===== config.mk =====
export PLATFORM = ihp-sg13g2
export DESIGN_NAME = bcd_clock_counter
export DESIGN_NICKNAME = d
export VERILOG_FILES = /design/src/rtl/bcd_clock_counter.sv
export SDC_FILE = /design/constraint.sdc
export NUM_CORES = 1
export LEC_CHECK = 0
export ABC_AREA = 1
export BUFFER_PORTS_ARGS = -buffer_cell sg13g2_buf_2
export CAP_MARGIN = 15
export CORE_UTILIZATION = 52
export CTS_CLUSTER_SIZE = 8
export DETAILED_ROUTE_END_ITERATION = 6
export PLACE_DENSITY = 0.71
export SYNTH_ARGS = -nofsm -noshare
export SYNTH_HDL_FRONTEND = slang
export SYNTH_SLANG_ARGS = --single-unit

===== constraint.sdc =====
create_clock -name clk -period 2.9 [get_ports clk]
set_clock_uncertainty 0.1 [all_clocks]
set_input_delay 0.145 -clock clk [delete_from_list [all_inputs] [get_ports clk]]
set_output_delay 0.145 -clock clk [all_outputs]
set_load 0.05 [all_outputs]

===== src/rtl/bcd_clock_counter.sv =====
// BCD hh:mm:ss time-of-day counter with 12/24h presentation, validated load and field adjust.
// Define CLOCK_ALARM_EN to enable the hh:mm alarm pulse; otherwise alarm_match is tied low.
module bcd_clock_counter #(
  parameter logic [23:0] RESET_TIME_BCD   = 24'h120000,
  parameter bit          MODE_24H_DEFAULT = 1'b0
) (
  input  logic        clk,
  input  logic        rst,
  input  logic        tick,
  input  logic        mode_24h,
  input  logic        load_new,
  input  logic [23:0] time_to_load_bcd,
  input  logic        load_pm,
  input  logic [1:0]  adjust_field,
  input  logic        adjust_up,
  input  logic        adjust_down,
  output logic [23:0] time_bcd,
  output logic        pm,
  output logic        minute_carry,
  output logic        hour_carry,
  output logic        day_carry,
  output logic        load_error,
  input  logic [15:0] alarm_hhmm_bcd,
  input  logic        alarm_arm,
  output logic        alarm_match
);

  localparam int unsigned FW = 8;
  localparam logic [FW-1:0] SEC_MAX = FW'(59);
  localparam logic [FW-1:0] MIN_MAX = FW'(59);
  localparam logic [FW-1:0] HR_MAX  = FW'(23);
  localparam bit unused_mode_default = MODE_24H_DEFAULT;

  function automatic logic [FW-1:0] to_bin(input logic [FW-1:0] b);
    return FW'(b[7:4]) * FW'(10) + FW'(b[3:0]);
  endfunction

  function automatic logic [FW-1:0] to_bcd(input logic [FW-1:0] x);
    logic [3:0] t;
    t = 4'(x / FW'(10));
    return {t, 4'(x - FW'(t) * FW'(10))};
  endfunction

  // Wrap-around step within one field, no carry out.
  function automatic logic [FW-1:0] step(input logic [FW-1:0] v, input logic [FW-1:0] max_v,
                                         input logic up);
    if (up) return (v == max_v) ? '0 : v + FW'(1);
    return (v == '0) ? max_v : v - FW'(1);
  endfunction

  logic [FW-1:0] hh, mm, ss;
  logic [FW-1:0] hh_b, mm_b, ss_b, hh12_b;
  logic [FW-1:0] tk_hh, tk_mm, tk_ss;
  logic [FW-1:0] ld_hb, ld_hb24, ld_hh;
  logic          ss_wrap, mm_wrap, hh_wrap;
  logic          digits_ok, ld_ok;
  logic          adj_cycle;

  assign hh_b = to_bin(hh);
  assign mm_b = to_bin(mm);
  assign ss_b = to_bin(ss);

  // Presentation: internal 24h state mapped to 12h view on demand.
  always_comb begin
    hh12_b = hh_b;
    if (hh_b == '0) hh12_b = FW'(12);
    else if (hh_b > FW'(12)) hh12_b = hh_b - FW'(12);
    time_bcd = mode_24h ? {hh, mm, ss} : {to_bcd(hh12_b), mm, ss};
    pm       = (hh_b >= FW'(12));
  end

  // Load validation and 12h-to-24h conversion.
  always_comb begin
    digits_ok = 1'b1;
    for (int i = 0; i < 6; i++) begin
      if (time_to_load_bcd[i*4 +: 4] > 4'd9) digits_ok = 1'b0;
    end
    ld_hb = to_bin(time_to_load_bcd[23:16]);
    ld_ok = digits_ok && (time_to_load_bcd[15:12] <= 4'd5) && (time_to_load_bcd[7:4] <= 4'd5)
            && (mode_24h ? (ld_hb <= HR_MAX) : (ld_hb >= FW'(1) && ld_hb <= FW'(12)));
    if (mode_24h)               ld_hb24 = ld_hb;
    else if (ld_hb == FW'(12))  ld_hb24 = load_pm ? FW'(12) : '0;
    else                        ld_hb24 = load_pm ? ld_hb + FW'(12) : ld_hb;
    ld_hh = to_bcd(ld_hb24);
  end

  assign ss_wrap   = (ss == 8'h59);
  assign mm_wrap   = (mm == 8'h59);
  assign hh_wrap   = (hh == 8'h23);
  assign tk_ss     = to_bcd(step(ss_b, SEC_MAX, 1'b1));
  assign tk_mm     = ss_wrap ? to_bcd(step(mm_b, MIN_MAX, 1'b1)) : mm;
  assign tk_hh     = (ss_wrap && mm_wrap) ? to_bcd(step(hh_b, HR_MAX, 1'b1)) : hh;
  assign adj_cycle = (adjust_field != 2'b00) && (adjust_up || adjust_down);

  // Priority: rst > load > adjust > tick; pulses default low every cycle.
  always_ff @(posedge clk) begin
    minute_carry <= 1'b0;
    hour_carry   <= 1'b0;
    day_carry    <= 1'b0;
    load_error   <= 1'b0;
    if (rst) begin
      {hh, mm, ss} <= RESET_TIME_BCD;
    end else if (load_new) begin
      if (ld_ok) begin
        hh <= ld_hh;
        mm <= time_to_load_bcd[15:8];
        ss <= time_to_load_bcd[7:0];
      end else begin
        load_error <= 1'b1;
      end
    end else if (adj_cycle) begin
      if (adjust_up ^ adjust_down) begin
        case (adjust_field)
          2'd1:    ss <= to_bcd(step(ss_b, SEC_MAX, adjust_up));
          2'd2:    mm <= to_bcd(step(mm_b, MIN_MAX, adjust_up));
          2'd3:    hh <= to_bcd(step(hh_b, HR_MAX, adjust_up));
          default: ;
        endcase
      end
    end else if (tick) begin
      ss           <= tk_ss;
      mm           <= tk_mm;
      hh           <= tk_hh;
      minute_carry <= ss_wrap;
      hour_carry   <= ss_wrap && mm_wrap;
      day_carry    <= ss_wrap && mm_wrap && hh_wrap;
    end
  end

`ifdef CLOCK_ALARM_EN
  // Only a tick that lands on hh:mm:00 fires the alarm.
  always_ff @(posedge clk) begin
    if (rst) alarm_match <= 1'b0;
    else     alarm_match <= !load_new && !adj_cycle && tick && alarm_arm
                            && ({tk_hh, tk_mm, tk_ss} == {alarm_hhmm_bcd, 8'h00});
  end
`else
  logic unused_alarm;
  assign unused_alarm = ^{alarm_hhmm_bcd, alarm_arm};
  assign alarm_match  = 1'b0;
`endif

endmodule


* Yosys cells after proc, flatten, opt, wreduce, memory -nomap -nowiden
Cells that the tools add are included.
** Word-level totals
- Register bits after elaboration :: 28
- Bits of input ports :: 51
- Output and inout bits :: 30
- Word-level logic and storage cells :: 176
** Cells by class
- Add/subtract/negate cells :: 20
- Multiply operators :: 12
- Divide/modulo/power cells :: 8
- Order comparisons :: 13
- Eq/ne operators :: 15
- Muxes and demuxes :: 78
- Bitwise logic cells :: 3
- Reduce and logical (&&, ||, !) cells :: 20
** Operators with widths (number)
- two-way mux 8 bit :: 52
- divider 8 x 4 -> 8 bit, second input constant :: 8
- adder 8 x 4 -> 8 bit :: 4
- multiplier 4 x 3 -> 3 bit, second input constant :: 8
- subtractor 4 bit :: 8
- multiplier 4 x 3 -> 7 bit, second input constant :: 4
- adder 8 x 1 -> 8 bit, second input constant :: 3
- equality test 8 x 6 -> 1 bit, second input constant :: 3
- > comparator 4 bit, second input constant :: 6
- logical NOT 8 bit :: 3
- two-way mux 1 bit :: 24
- two-way mux 24 bit :: 1
- subtractor 8 x 1 -> 8 bit, second input constant :: 3
- equality test 8 x 7 -> 1 bit, second input constant :: 2
- inequality test 3 x 2 -> 1 bit, second input constant :: 4
- AND reduction 5 bit :: 2
- nonzero test 3 bit :: 3
- adder 8 x 4 -> 8 bit, second input constant :: 1
- equality test 8 x 4 -> 1 bit, second input constant :: 1
- equality test 8 x 5 -> 1 bit, second input constant :: 1
- >= comparator 8 x 1 -> 1 bit, second input constant :: 1
- >= comparator 8 x 4 -> 1 bit, second input constant :: 1
- > comparator 8 x 4 -> 1 bit, second input constant :: 1
- <= comparator 4 x 3 -> 1 bit, second input constant :: 2
- 15 further kinds :: 23

* Longest topological paths before layout
Gate-level depths: netlist of run 1.
- Depth in word-level cells :: 19
- Mapped depth :: 36
- Depth with buffers taken out :: 36

* Worst setup path before layout of run 1
OpenSTA, ideal clock, no wires.
- Path type :: register to output
- Start :: register hh[4]
- End :: output port time_bcd[18]
- Arrival time :: 2.659 ns
- Setup slack :: -0.004 ns
- Stages on the path, launching flop included :: 23
- Buffers on the path :: 0
- Cells stage by stage :: dfrbpq_1 nand2_2 o21ai_1 a21oi_2 nor2b_2 nand2_1 xor2_1 nand3_1 a21oi_1 nand2_1 nand2_1 a21oi_2 a21o_1 o21ai_1 nand2_1 xnor2_1 nand3b_1 a21oi_1 nand2_1 nand2_1 nand2_2 xor2_1 a21oi_1
** On the way
- Cells in the longest elaborated chain, start to end :: 9
- Elaborated cells between the ends (all ways) :: 11
- Classes of those cells :: add/sub (3); mul (2); div (1); order compare (1); mux (3); reduce/logical (1)
** Ends and longest elaborated chain
- from (decl) :: RTL line 51 : logic [FW-1:0] hh, mm, ss;
- from (signal assigned) :: RTL line 105 : hh <= ld_hh;
- from (signal assigned) :: RTL line 116 : 2'd3: hh <= to_bcd(step(hh_b, HR_MAX, adjust_up));
- from (signal assigned) :: RTL line 123 : hh <= tk_hh;
- multiplier 4 x 3 -> 7 bit (*) :: RTL line 35 : return FW'(b[7:4]) * FW'(10) + FW'(b[3:0]);
- adder 8 x 4 -> 8 bit (*) :: RTL line 35
- subtractor 8 x 4 -> 8 bit or > comparator 8 x 4 -> 1 bit (tied branches) :: RTL line 67 : else if (hh_b > FW'(12)) hh12_b = hh_b - FW'(12);
- two-way mux 8 bit :: RTL line 67
- two-way mux 8 bit (*) :: RTL line 66 : if (hh_b == '0) hh12_b = FW'(12);
- divider 8 x 4 -> 8 bit :: RTL line 40 : t = 4'(x / FW'(10));
- multiplier 4 x 3 -> 3 bit :: RTL line 41 : return {t, 4'(x - FW'(t) * FW'(10))};
- subtractor 4 bit (*) :: RTL line 41
- two-way mux 24 bit (*) :: RTL line 68 : time_bcd = mode_24h ? {hh, mm, ss} : {to_bcd(hh12_b), mm, ss};
- to (decl) :: RTL line 17 : output logic [23:0] time_bcd,
Mark *: on every way between the ends. The rest lies on a longest branch, timed or not.

* Worst setup path in the final report of run 1
- Start :: register hh[4]
- End :: output port time_bcd[19]
The elaborated chain is that of the path after synthesis.

==> reports/results.ini, run 1 <==
[run_status]
status = finished, violations left
violations = negative setup slack

[worst_setup_path]
r2r_cells = 28
cp-startpoint = hh[4]
r2r-start = hh[4]
crit_required_ns = 2.65
rrSetupSlack_ns = -0.13
crit_path_start_kind = flop
cp_max_fo = 4
endpoint_kind = output port
arrival_ns = 2.88
crit_end = time_bcd[19]
rr_endpoint = hh[1]
worst-setup-path-type = flop to output port

[timing]
finalCritPeriodShare = 1.08
maxSlewViolCount = 0
fmax_mhz = 320
period_minus_slack_ns = 3.13
worst-slew-pin-transition_ns = 0.385
postLayoutSetupSlackWorst_ns = -0.227
hold_viol_final = 0
drv_fanout = 0
finalSetupTns_ns = -1.21
slew_headroom = 0.846
setup_viol = 8
rsz0062_at_grt = yes

[placement]
routabilityCongestion = 0.526
hpwl_um = 19500
place_area_um2 = 12100
io_buffers = 62

[final_layout]
final_layout_size_suffix_gt1_frac = 0.234
nets = 1461
fillCellCount = 1106
antenna-diode-count = 0
finalInstanceArea_um2 = 13800
synthToLayoutAreaGrowth_pct = 28.8

[floorplanning]
io_pins = 81
core_area_um2 = 20000
die_w_um = 178
n_tap_cell = 0
start_util = 0.535
die_area_um2 = 31800
rows = 37
fp.dieH_um = 178

[cts]
htreeDepth = 2
cts_tree = built
cts_buffers = 5
clock_path_buffers = 2
insertion_delay_ns = 0.15
cts_sinks = 28
cts.reportedPaths.clkPinSlew_ns = 0.03
cts-root-buf = buf_8

[synth]
yosysTopAreaCellShare = 0.197
ys_seq_area_frac = 0.128
synth-seq-cells = 28
yosys.area.top_type = nand2_1
synthCells = 1070
synth_area_um2 = 10700
synth_area_leaders = nand2_1 (20%), dfrbpq_1 (13%), nand2_2 (8.1%)
ys_types = 37
synth_warnings = 1
syn_area_per_cell_um2 = 10.0
synth-main-ff-cell = dfrbpq_1

[min_path]
hold_depth = 2
hp-class = input pin to flop

[global_route]
first_global_vias = 7166
overflow = 0
grt_max_degree = 9
grt_usage = 0.103
antenna_found_initial = 0
grt_pass1_wl_um = 39700

[detailed_routing]
drt_iter0_drc = 429
drc_errors = 0
vias = 7832
dr.pass1.iters = 5
viasPerCell = 5.56
drt_wl_total_um = 26800
wl_per_cell_um = 19.0
final_antenna_net_count = 0

[power_and_ir_drop]
clockPowerShare = 0.040
swShare = 0.527
pwr-share-seq = 0.109
p_leak_nw = 459
p_sw_mw = 2.98
p_int_mw = 2.68
cellPowerDensity_nw_per_um2 = 411
peakVddDrop_mv = 15.5
combPwrFrac = 0.851

[job]
drv_cap = 0

[power by group through the flow]
stage                     Combinational, mW  Clock [mW]  Sequential [mW]
final                                  4.83       0.227            0.615
after CTS                              4.22       0.229            0.612
after global placement                 3.79           0            0.614
after floorplan                        2.86           0            0.642
after detailed placement               3.83           0            0.615
after global routing                   5.27       0.244            0.621
[critical path, cell delays in order (launching register included)]
cell and delay, ns:
dfrbpq_2 0.22, nand2_2 0.07, o21ai_1 0.17, a21oi_2 0.12, nor2b_2 0.13, buf_1 0.12, xnor2_1 0.14, nand3_1 0.16
buf_1 0.11, nand2_2 0.04, nand2b_1 0.09, nor2_2 0.07, a21oi_2 0.04, a21o_1 0.13, o21ai_1 0.06, nand2_1 0.11
xnor2_1 0.15, a21o_1 0.14, nand2_2 0.04, nand2_2 0.07, nand2_2 0.06, nand2_2 0.06, nand2_2 0.05, nand2b_1 0.08
nand2_1 0.06, nand2_1 0.05, o21ai_1 0.05, buf_4 0.15
[worst min-delay path by stage]
stage / from / end / slack [ns]
finish: rst / ss[2] / 0.05
CTS: rst / ss[2] / 0.04
floorplan: tick / minute_carry / 0.16
global placement: rst / ss[2] / 0.21
global route: rst / ss[2] / 0.05
detailed placement: rst / ss[2] / 0.21
[placed cells by master (no fill, tap or decap), drive strengths merged, types with 5 or more instances in the layout]
cell / count
nor4: 5
a22oi: 15
nand4: 10
inv: 130
o21ai: 50
xnor2: 45
nor2: 71
a21oi: 85
nand3b: 6
nand3: 95
tiehi: 28
nor3: 19
a221oi: 12
nand2b: 29
dfrbpq: 28
buf: 346
nor2b: 21
xor2: 26
nand2: 370
a21o: 6
and2: 5
[metal layers]
| layer | GRT usage | vias to the layer above | wire (um) |
|---|---|---|---|
| Metal4 | 0.00326 | 3 | 1710 |
| Metal5 | 0 | - | 9 |
| Metal1 | - | 4104 | - |
| Metal3 | 0.167 | 266 | 11500 |
| Metal2 | 0.251 | 3459 | 13600 |
[area by class of cell]
class,instances,area (um^2),area share
tie cells,29,210,0.0153
inverters,130,738,0.0536
repair buffers,341,2770,0.201
clock buffers,5,118,0.00856
flip-flops and latches,28,1400,0.101
multi-input cells,875,8550,0.620
[per-stage QoR]
stage	utilization	instances	power [mW]	hold slack (ns)	setup slack (ns)
finish	0.689	1408	5.67	0.0529	-0.227
detailed placement	0.606	1273	4.45	0.206	-0.0610
floorplan	-	1097	3.50	0.159	0.00827
global route	0.689	1408	6.14	0.0459	-0.481
global placement	0.606	1273	4.40	0.214	0.0266
CTS	0.637	1327	5.06	0.0431	-0.0303
[flip-flops by register name, indices dropped and copies added, names as in the netlist]
signal,count
hh,8
mm,8
ss,8
day_carry,1
hour_carry,1
load_error,1
minute_carry,1
[timing repair]
| item | in CTS | in global routing |
|---|---|---|
| pin swaps | 25 | 110 |
| hold buffers | 0 | 0 |
| setup buffers | 49 | 85 |
| resized for setup | 32 | 104 |
| endpoints found under the setup margin | 13 | 20 |
[cells by family (layout without fill, tap and decap cells)]
group | after synthesis | count (layout) | synth area share
DFF | 28 | 28 | 0.128
and+or+nand+nor | 636 | 636 | 0.509
buffers and inverters | 165 | 476 | 0.109
other | 2 | 29 | 0.00136
xor gates and xnor gates | 71 | 71 | 0.0963
AOI/OAI and AO/OA | 168 | 168 | 0.157
[synth_stat cells (10+ instances only)]
| library cell | n |
|---|---|
| nand2_1 | 290 |
| inv_1 | 121 |
| nand3_1 | 95 |
| nand2_2 | 80 |
| a21oi_1 | 77 |
| nor2_1 | 62 |
| o21ai_1 | 50 |
| xnor2_1 | 45 |
| dfrbpq_1 | 28 |
| nand2b_1 | 26 |
| xor2_1 | 26 |
| nor2b_1 | 17 |
| a22oi_1 | 15 |
| buf_1 | 14 |
| buf_4 | 13 |
| nor3_1 | 13 |
| a221oi_1 | 12 |
| nand4_1 | 10 |
(Power assumes the default switching activity.)
==> run 2: changes to the inputs <==
Settings changed: CORE_UTILIZATION 52 to 45, GPL_ROUTABILITY_DRIVEN set to 0, PLACE_DENSITY 0.71 to not set.
==> reports/results.ini, run 2 (same netlist as run 1, synthesis figures left out) <==
[cts]
clock_path_buffers = 2
ctsHoldBuffers = 0
cts-root-buf = buf_8
cts_tree = built
htreeDepth = 2
cts_buffers = 5
cts_sinks = 28
cts.reportedPaths.clkPinSlew_ns = 0.03
insertion_delay_ns = 0.15

[timing]
slew_headroom = 0.834
rsz0062_at_grt = yes
hold_viol_final = 0
maxSlewViolCount = 0
setup_viol = 8
finalCritPeriodShare = 1.08
drv_fanout = 0
worst-slew-pin-transition_ns = 0.416
postLayoutSetupSlackWorst_ns = -0.220
period_minus_slack_ns = 3.12
fmax_mhz = 321

[placement]
post-place-ws_ns = -0.0559
post-place-cells = 1309
hpwl_um = 20300
io_buffers = 62

[min_path]
hold_path_startpoint = rst
hold_depth = 2
hold_end = ss[2]
hp-class = input pin to flop

[detailed_routing]
drt_wl_total_um = 26500
drt_iter0_drc = 424
vias = 7801
drc_errors = 0
final_antenna_net_count = 0
viasPerCell = 5.37
dr.pass1.iters = 7
wl_per_cell_um = 18.3

[power_and_ir_drop]
combPwrFrac = 0.855
p_sw_mw = 3.03
p_leak_nw = 622
cellPowerDensity_nw_per_um2 = 410
swShare = 0.522
pwr-share-seq = 0.106
clockPowerShare = 0.039
peakVddDrop_mv = 13.5
p_int_mw = 2.78

[worst_setup_path]
worst-setup-path-type = flop to output port
crit_slowest_cell = dfrbpq_2
r2r-start = hh[4]
endpoint_kind = output port
max_stage_delay_ns = 0.22
crit_required_ns = 2.65
crit_top_cell = nand2_2
cp_max_fo = 4
rr_endpoint = hh[1]
rrSetupSlack_ns = -0.13
arrival_ns = 2.87
r2r_cells = 28
crit_path_start_kind = flop

[final_layout]
final_common_cell = buf_1
top_regs = hh (8), mm (8), ss (8)
nets = 1505
final_cell_mix = buf_1 (291), nand2_1 (198), nand2_2 (172)
synthToLayoutAreaGrowth_pct = 32.6
antenna-diode-count = 0
fin_cells = 1452
final_layout_size_suffix_gt1_frac = 0.253
fillCellCount = 1422

[run_status]
violations = negative setup slack
status = finished, violations left

[floorplanning]
n_tap_cell = 0
die_w_um = 189
rows = 40
io_pins = 81
core_area_um2 = 23200
fp.dieH_um = 189
die_area_um2 = 35800
start_util = 0.461

[global_route]
grt_usage = 0.0896
grt_max_degree = 9
antenna_found_initial = 0
overflow = 0
grt_pass1_wl_um = 39500
first_global_vias = 7183

[job]
drv_cap = 0

## run 2: worst max-delay path by stage
stage,start,end,slack [ns],cells after the start
finish,hh[4],time_bcd[19],-0.22,28
global route,hh[4],time_bcd[19],-0.49,28
CTS,hh[4],time_bcd[19],-0.08,23
detailed placement,hh[4],hh[2],-0.06,29
global placement,hh[4],hh[2],-0.005,31
floorplan,ss[4],ss[2],0.008,27
## run 2: timing repair
item,in CTS,in global routing
pin swaps,24,128
setup endpoints to repair,12,18
setup buffers,23,122
gates resized for setup,37,133
## run 2: through the flow
stage               total power, mW   util  hold WS, ns  setup TNS [ns]  cell area [um^2]
global route                   6.33  0.611       0.0649           -4.78             14200
finish                         5.82  0.611       0.0741           -1.09             14200
detailed placement             4.56  0.535        0.224          -0.310             12400
CTS                            5.14  0.553       0.0595          -0.208             12800
global placement               4.50  0.535        0.225        -0.00549             12400
floorplan                      3.50      -        0.159               0             10900
## run 2: critical path, delay by kind of cell (launching register included)
family	cells	cell delay, ns
buffers and inverters	3	0.35
AOI/OAI and AO/OA	7	0.74
and+or+nand+nor	16	1.15
DFF	1	0.22
xor gates and xnor gates	2	0.25
## run 2: layout make-up
cell class	instances	area, um^2	area share
tie cells	29	210	0.0148
flip-flops and latches	28	1400	0.0983
repair buffers	385	3060	0.215
multi-input cells	875	8670	0.611
clock buffers	5	118	0.00831
inverters	130	744	0.0524
## run 2: power groups by stage
stage,sequential (mW),combinational (mW),clock [mW]
after floorplan,0.642,2.86,0
after global placement,0.614,3.89,0
after detailed placement,0.614,3.94,0
after CTS,0.611,4.30,0.233
after global routing,0.619,5.46,0.250
final,0.615,4.98,0.228
## run 2: metal layers
metal   part of all wire  vias up  global-route usage  routed length, um
Metal3              0.44      199               0.154              11700
Metal4             0.041        2             0.00112               1080
Metal1                 -     4189                   -                  -
Metal5            0.0012        -                   0                 33
Metal2              0.52     3411               0.209              13700
==> run 3: changes to the inputs <==
Settings changed: ABC_AREA 1 to not set.
==> reports/results.ini, run 3 <==
[final_layout]
final_layout_size_suffix_gt1_frac = 0.125
top_regs = hh (8), mm (8), ss (8)
synthToLayoutAreaGrowth_pct = 3.48
antenna-diode-count = 0
final_common_cell = buf_1
nets = 1928
finalInstanceArea_um2 = 19600
final_cell_mix = buf_1 (270), o21ai_1 (169), nor2_1 (159)

[synth]
yosysMostFrequentCell = o21ai_1
syn_area_per_cell_um2 = 11.0
synth_warnings = 1
synthCells = 1713
ys_types = 43
synth_area_leaders = o21ai_1 (8.1%), a21oi_1 (7.5%), dfrbpq_1 (7.2%)
synth_area_um2 = 18900
synth-main-ff-cell = dfrbpq_1
ys_seq_area_frac = 0.0725
yosys.area.top_type = o21ai_1
yosysTopAreaCellShare = 0.0810
synthTopCellsByCount = o21ai_1 (169), nor2_1 (164), a21oi_1 (157)
synth-seq-cells = 28

[cts]
insertion_delay_ns = 0.15
ctsHoldBuffers = 0
cts_buffers = 5
cts_tree = built
cts.reportedPaths.clkPinSlew_ns = 0.04
htreeDepth = 2
clock_path_buffers = 2
cts-root-buf = buf_8
cts_sinks = 28

[timing]
maxSlewViolCount = 0
slew_headroom = 0.715
fmax_mhz = 344
drv_fanout = 0
finalSetupTns_ns = -0.00575
hold_viol_final = 0
hold_ws_ns = 0.0926
period_minus_slack_ns = 2.91
worst-slew-pin-transition_ns = 0.715
postLayoutSetupSlackWorst_ns = -0.00575
finalCritPeriodShare = 1.00
setup_viol = 1
rsz0062_at_grt = yes

[floorplanning]
n_tap_cell = 0
die_w_um = 240
io_pins = 81
fp.dieH_um = 240
rows = 53
start_util = 0.462
die_area_um2 = 57600
core_area_um2 = 41000

[detailed_routing]
drt_iter0_drc = 1154
drt_wl_total_um = 47600
viasPerCell = 6.91
wl_metal4_um = 3540
dr.pass1.iters = 5
metal2_length_um = 23400
top_layer = Metal5
vias = 12965
final_antenna_net_count = 0
drc_errors = 0
metal3_length_um = 20500
wl_per_cell_um = 25.4

[worst_setup_path]
path_cells = mux2_1, nand2b_1, nand3_1, buf_4, xnor2_1, buf_4, buf_8, or4_1, o21ai_1, buf_2, buf_1, or3_1, nand3_1, a21oi_2, a221oi_1, buf_2, xnor2_1, nor2_1, xnor2_1, buf_8
crit_top_cell = xnor2_1
arrival_ns = 2.66
cp_max_fo = 6
max_stage_delay_ns = 0.23
worst-setup-path-type = flop to output port
crit_family = buffers and inverters
crit_path_start_kind = flop
crit_slowest_cell = dfrbpq_2
cp_num_buf_inv = 7
crit_required_ns = 2.65
endpoint_kind = output port

[power_and_ir_drop]
cellPowerDensity_nw_per_um2 = 270
peakVddDrop_mv = 6.03
p_leak_nw = 1400
total_power_mw = 5.28

[global_route]
first_global_vias = 11440
overflow = 0
grt_pass1_wl_um = 72100
grt_max_degree = 9
antenna_found_initial = 0
grt_usage = 0.102

[placement]
hpwl_um = 38000
io_buffers = 62
post-place-ws_ns = 0.00763
place_area_um2 = 18300

[job]
drv_cap = 0

[min_path]
hp-class = input pin to flop

[run_status]
status = finished, violations left
violations = negative setup slack

run 3: cell count changes after synthesis, moves of 43 or more:
cell	before	now
inv_1	121	38
buf_4	13	56
nor2_1	62	164
a21o_1	6	55
buf_2	3	87
a221oi_1	12	72
buf_1	14	93
nor3_1	13	65
a21oi_1	77	157
o21ai_1	50	169
nand2_2	80	6
and2_1	5	53
nand2_1	290	131
run 3: routing by layer:
layer	vias up	GRT usage
Metal5	-	0
Metal4	16	0.00159
Metal3	619	0.157
Metal2	6020	0.263
Metal1	6310	-
run 3: kinds of logic after synthesis:
group           count (synthesis)  share of synthesized area
other cells                     2                   0.000767
xor+xnor                       82                     0.0629
flops                          28                     0.0725
buf+inv                       317                      0.186
simple gates                  738                      0.356
mux                            39                     0.0395
compound gates                507                      0.282
run 3: power by group:
| group | switching [mW] | internal [mW] | total [mW] |
|---|---|---|---|
| registers | 0.0449 | 0.571 | 0.616 |
| logic | 2.62 | 1.80 | 4.43 |
| clock network | 0.109 | 0.128 | 0.238 |
run 3: area by class of cell:
class	count	area (um^2)
fillers	2660	21400
multi-input cells	1366	14200
repair buffers	405	3390
flip-flops and latches	28	1400
inverters	42	263
tie cells	29	210
clock buffers	5	118
run 3: path summary, 6_finish.rpt:
path | start | end | slack, ns | cells past startpoint
setup reg to reg | hh[5] | hh[3] | 0.13 | 19
hold / removal | rst | minute_carry | 0.09 | 2
setup / recovery | hh[6] | time_bcd[17] | -0.006 | 20
hold reg to reg | hh[7] | hh[7] | 0.28 | 2
run 3: metrics by stage:
step / util / instances
floorplan: - / 1740
global placement: 0.447 / 1769
detailed placement: 0.447 / 1769
CTS: 0.454 / 1791
global route: 0.478 / 1875
finish: 0.478 / 1875
run 3: timing repair:
item                       CTS  global route
setup buffers               17            88
setup endpoints to repair    4            22
pin swaps                    8            61
gates resized for setup     10            85
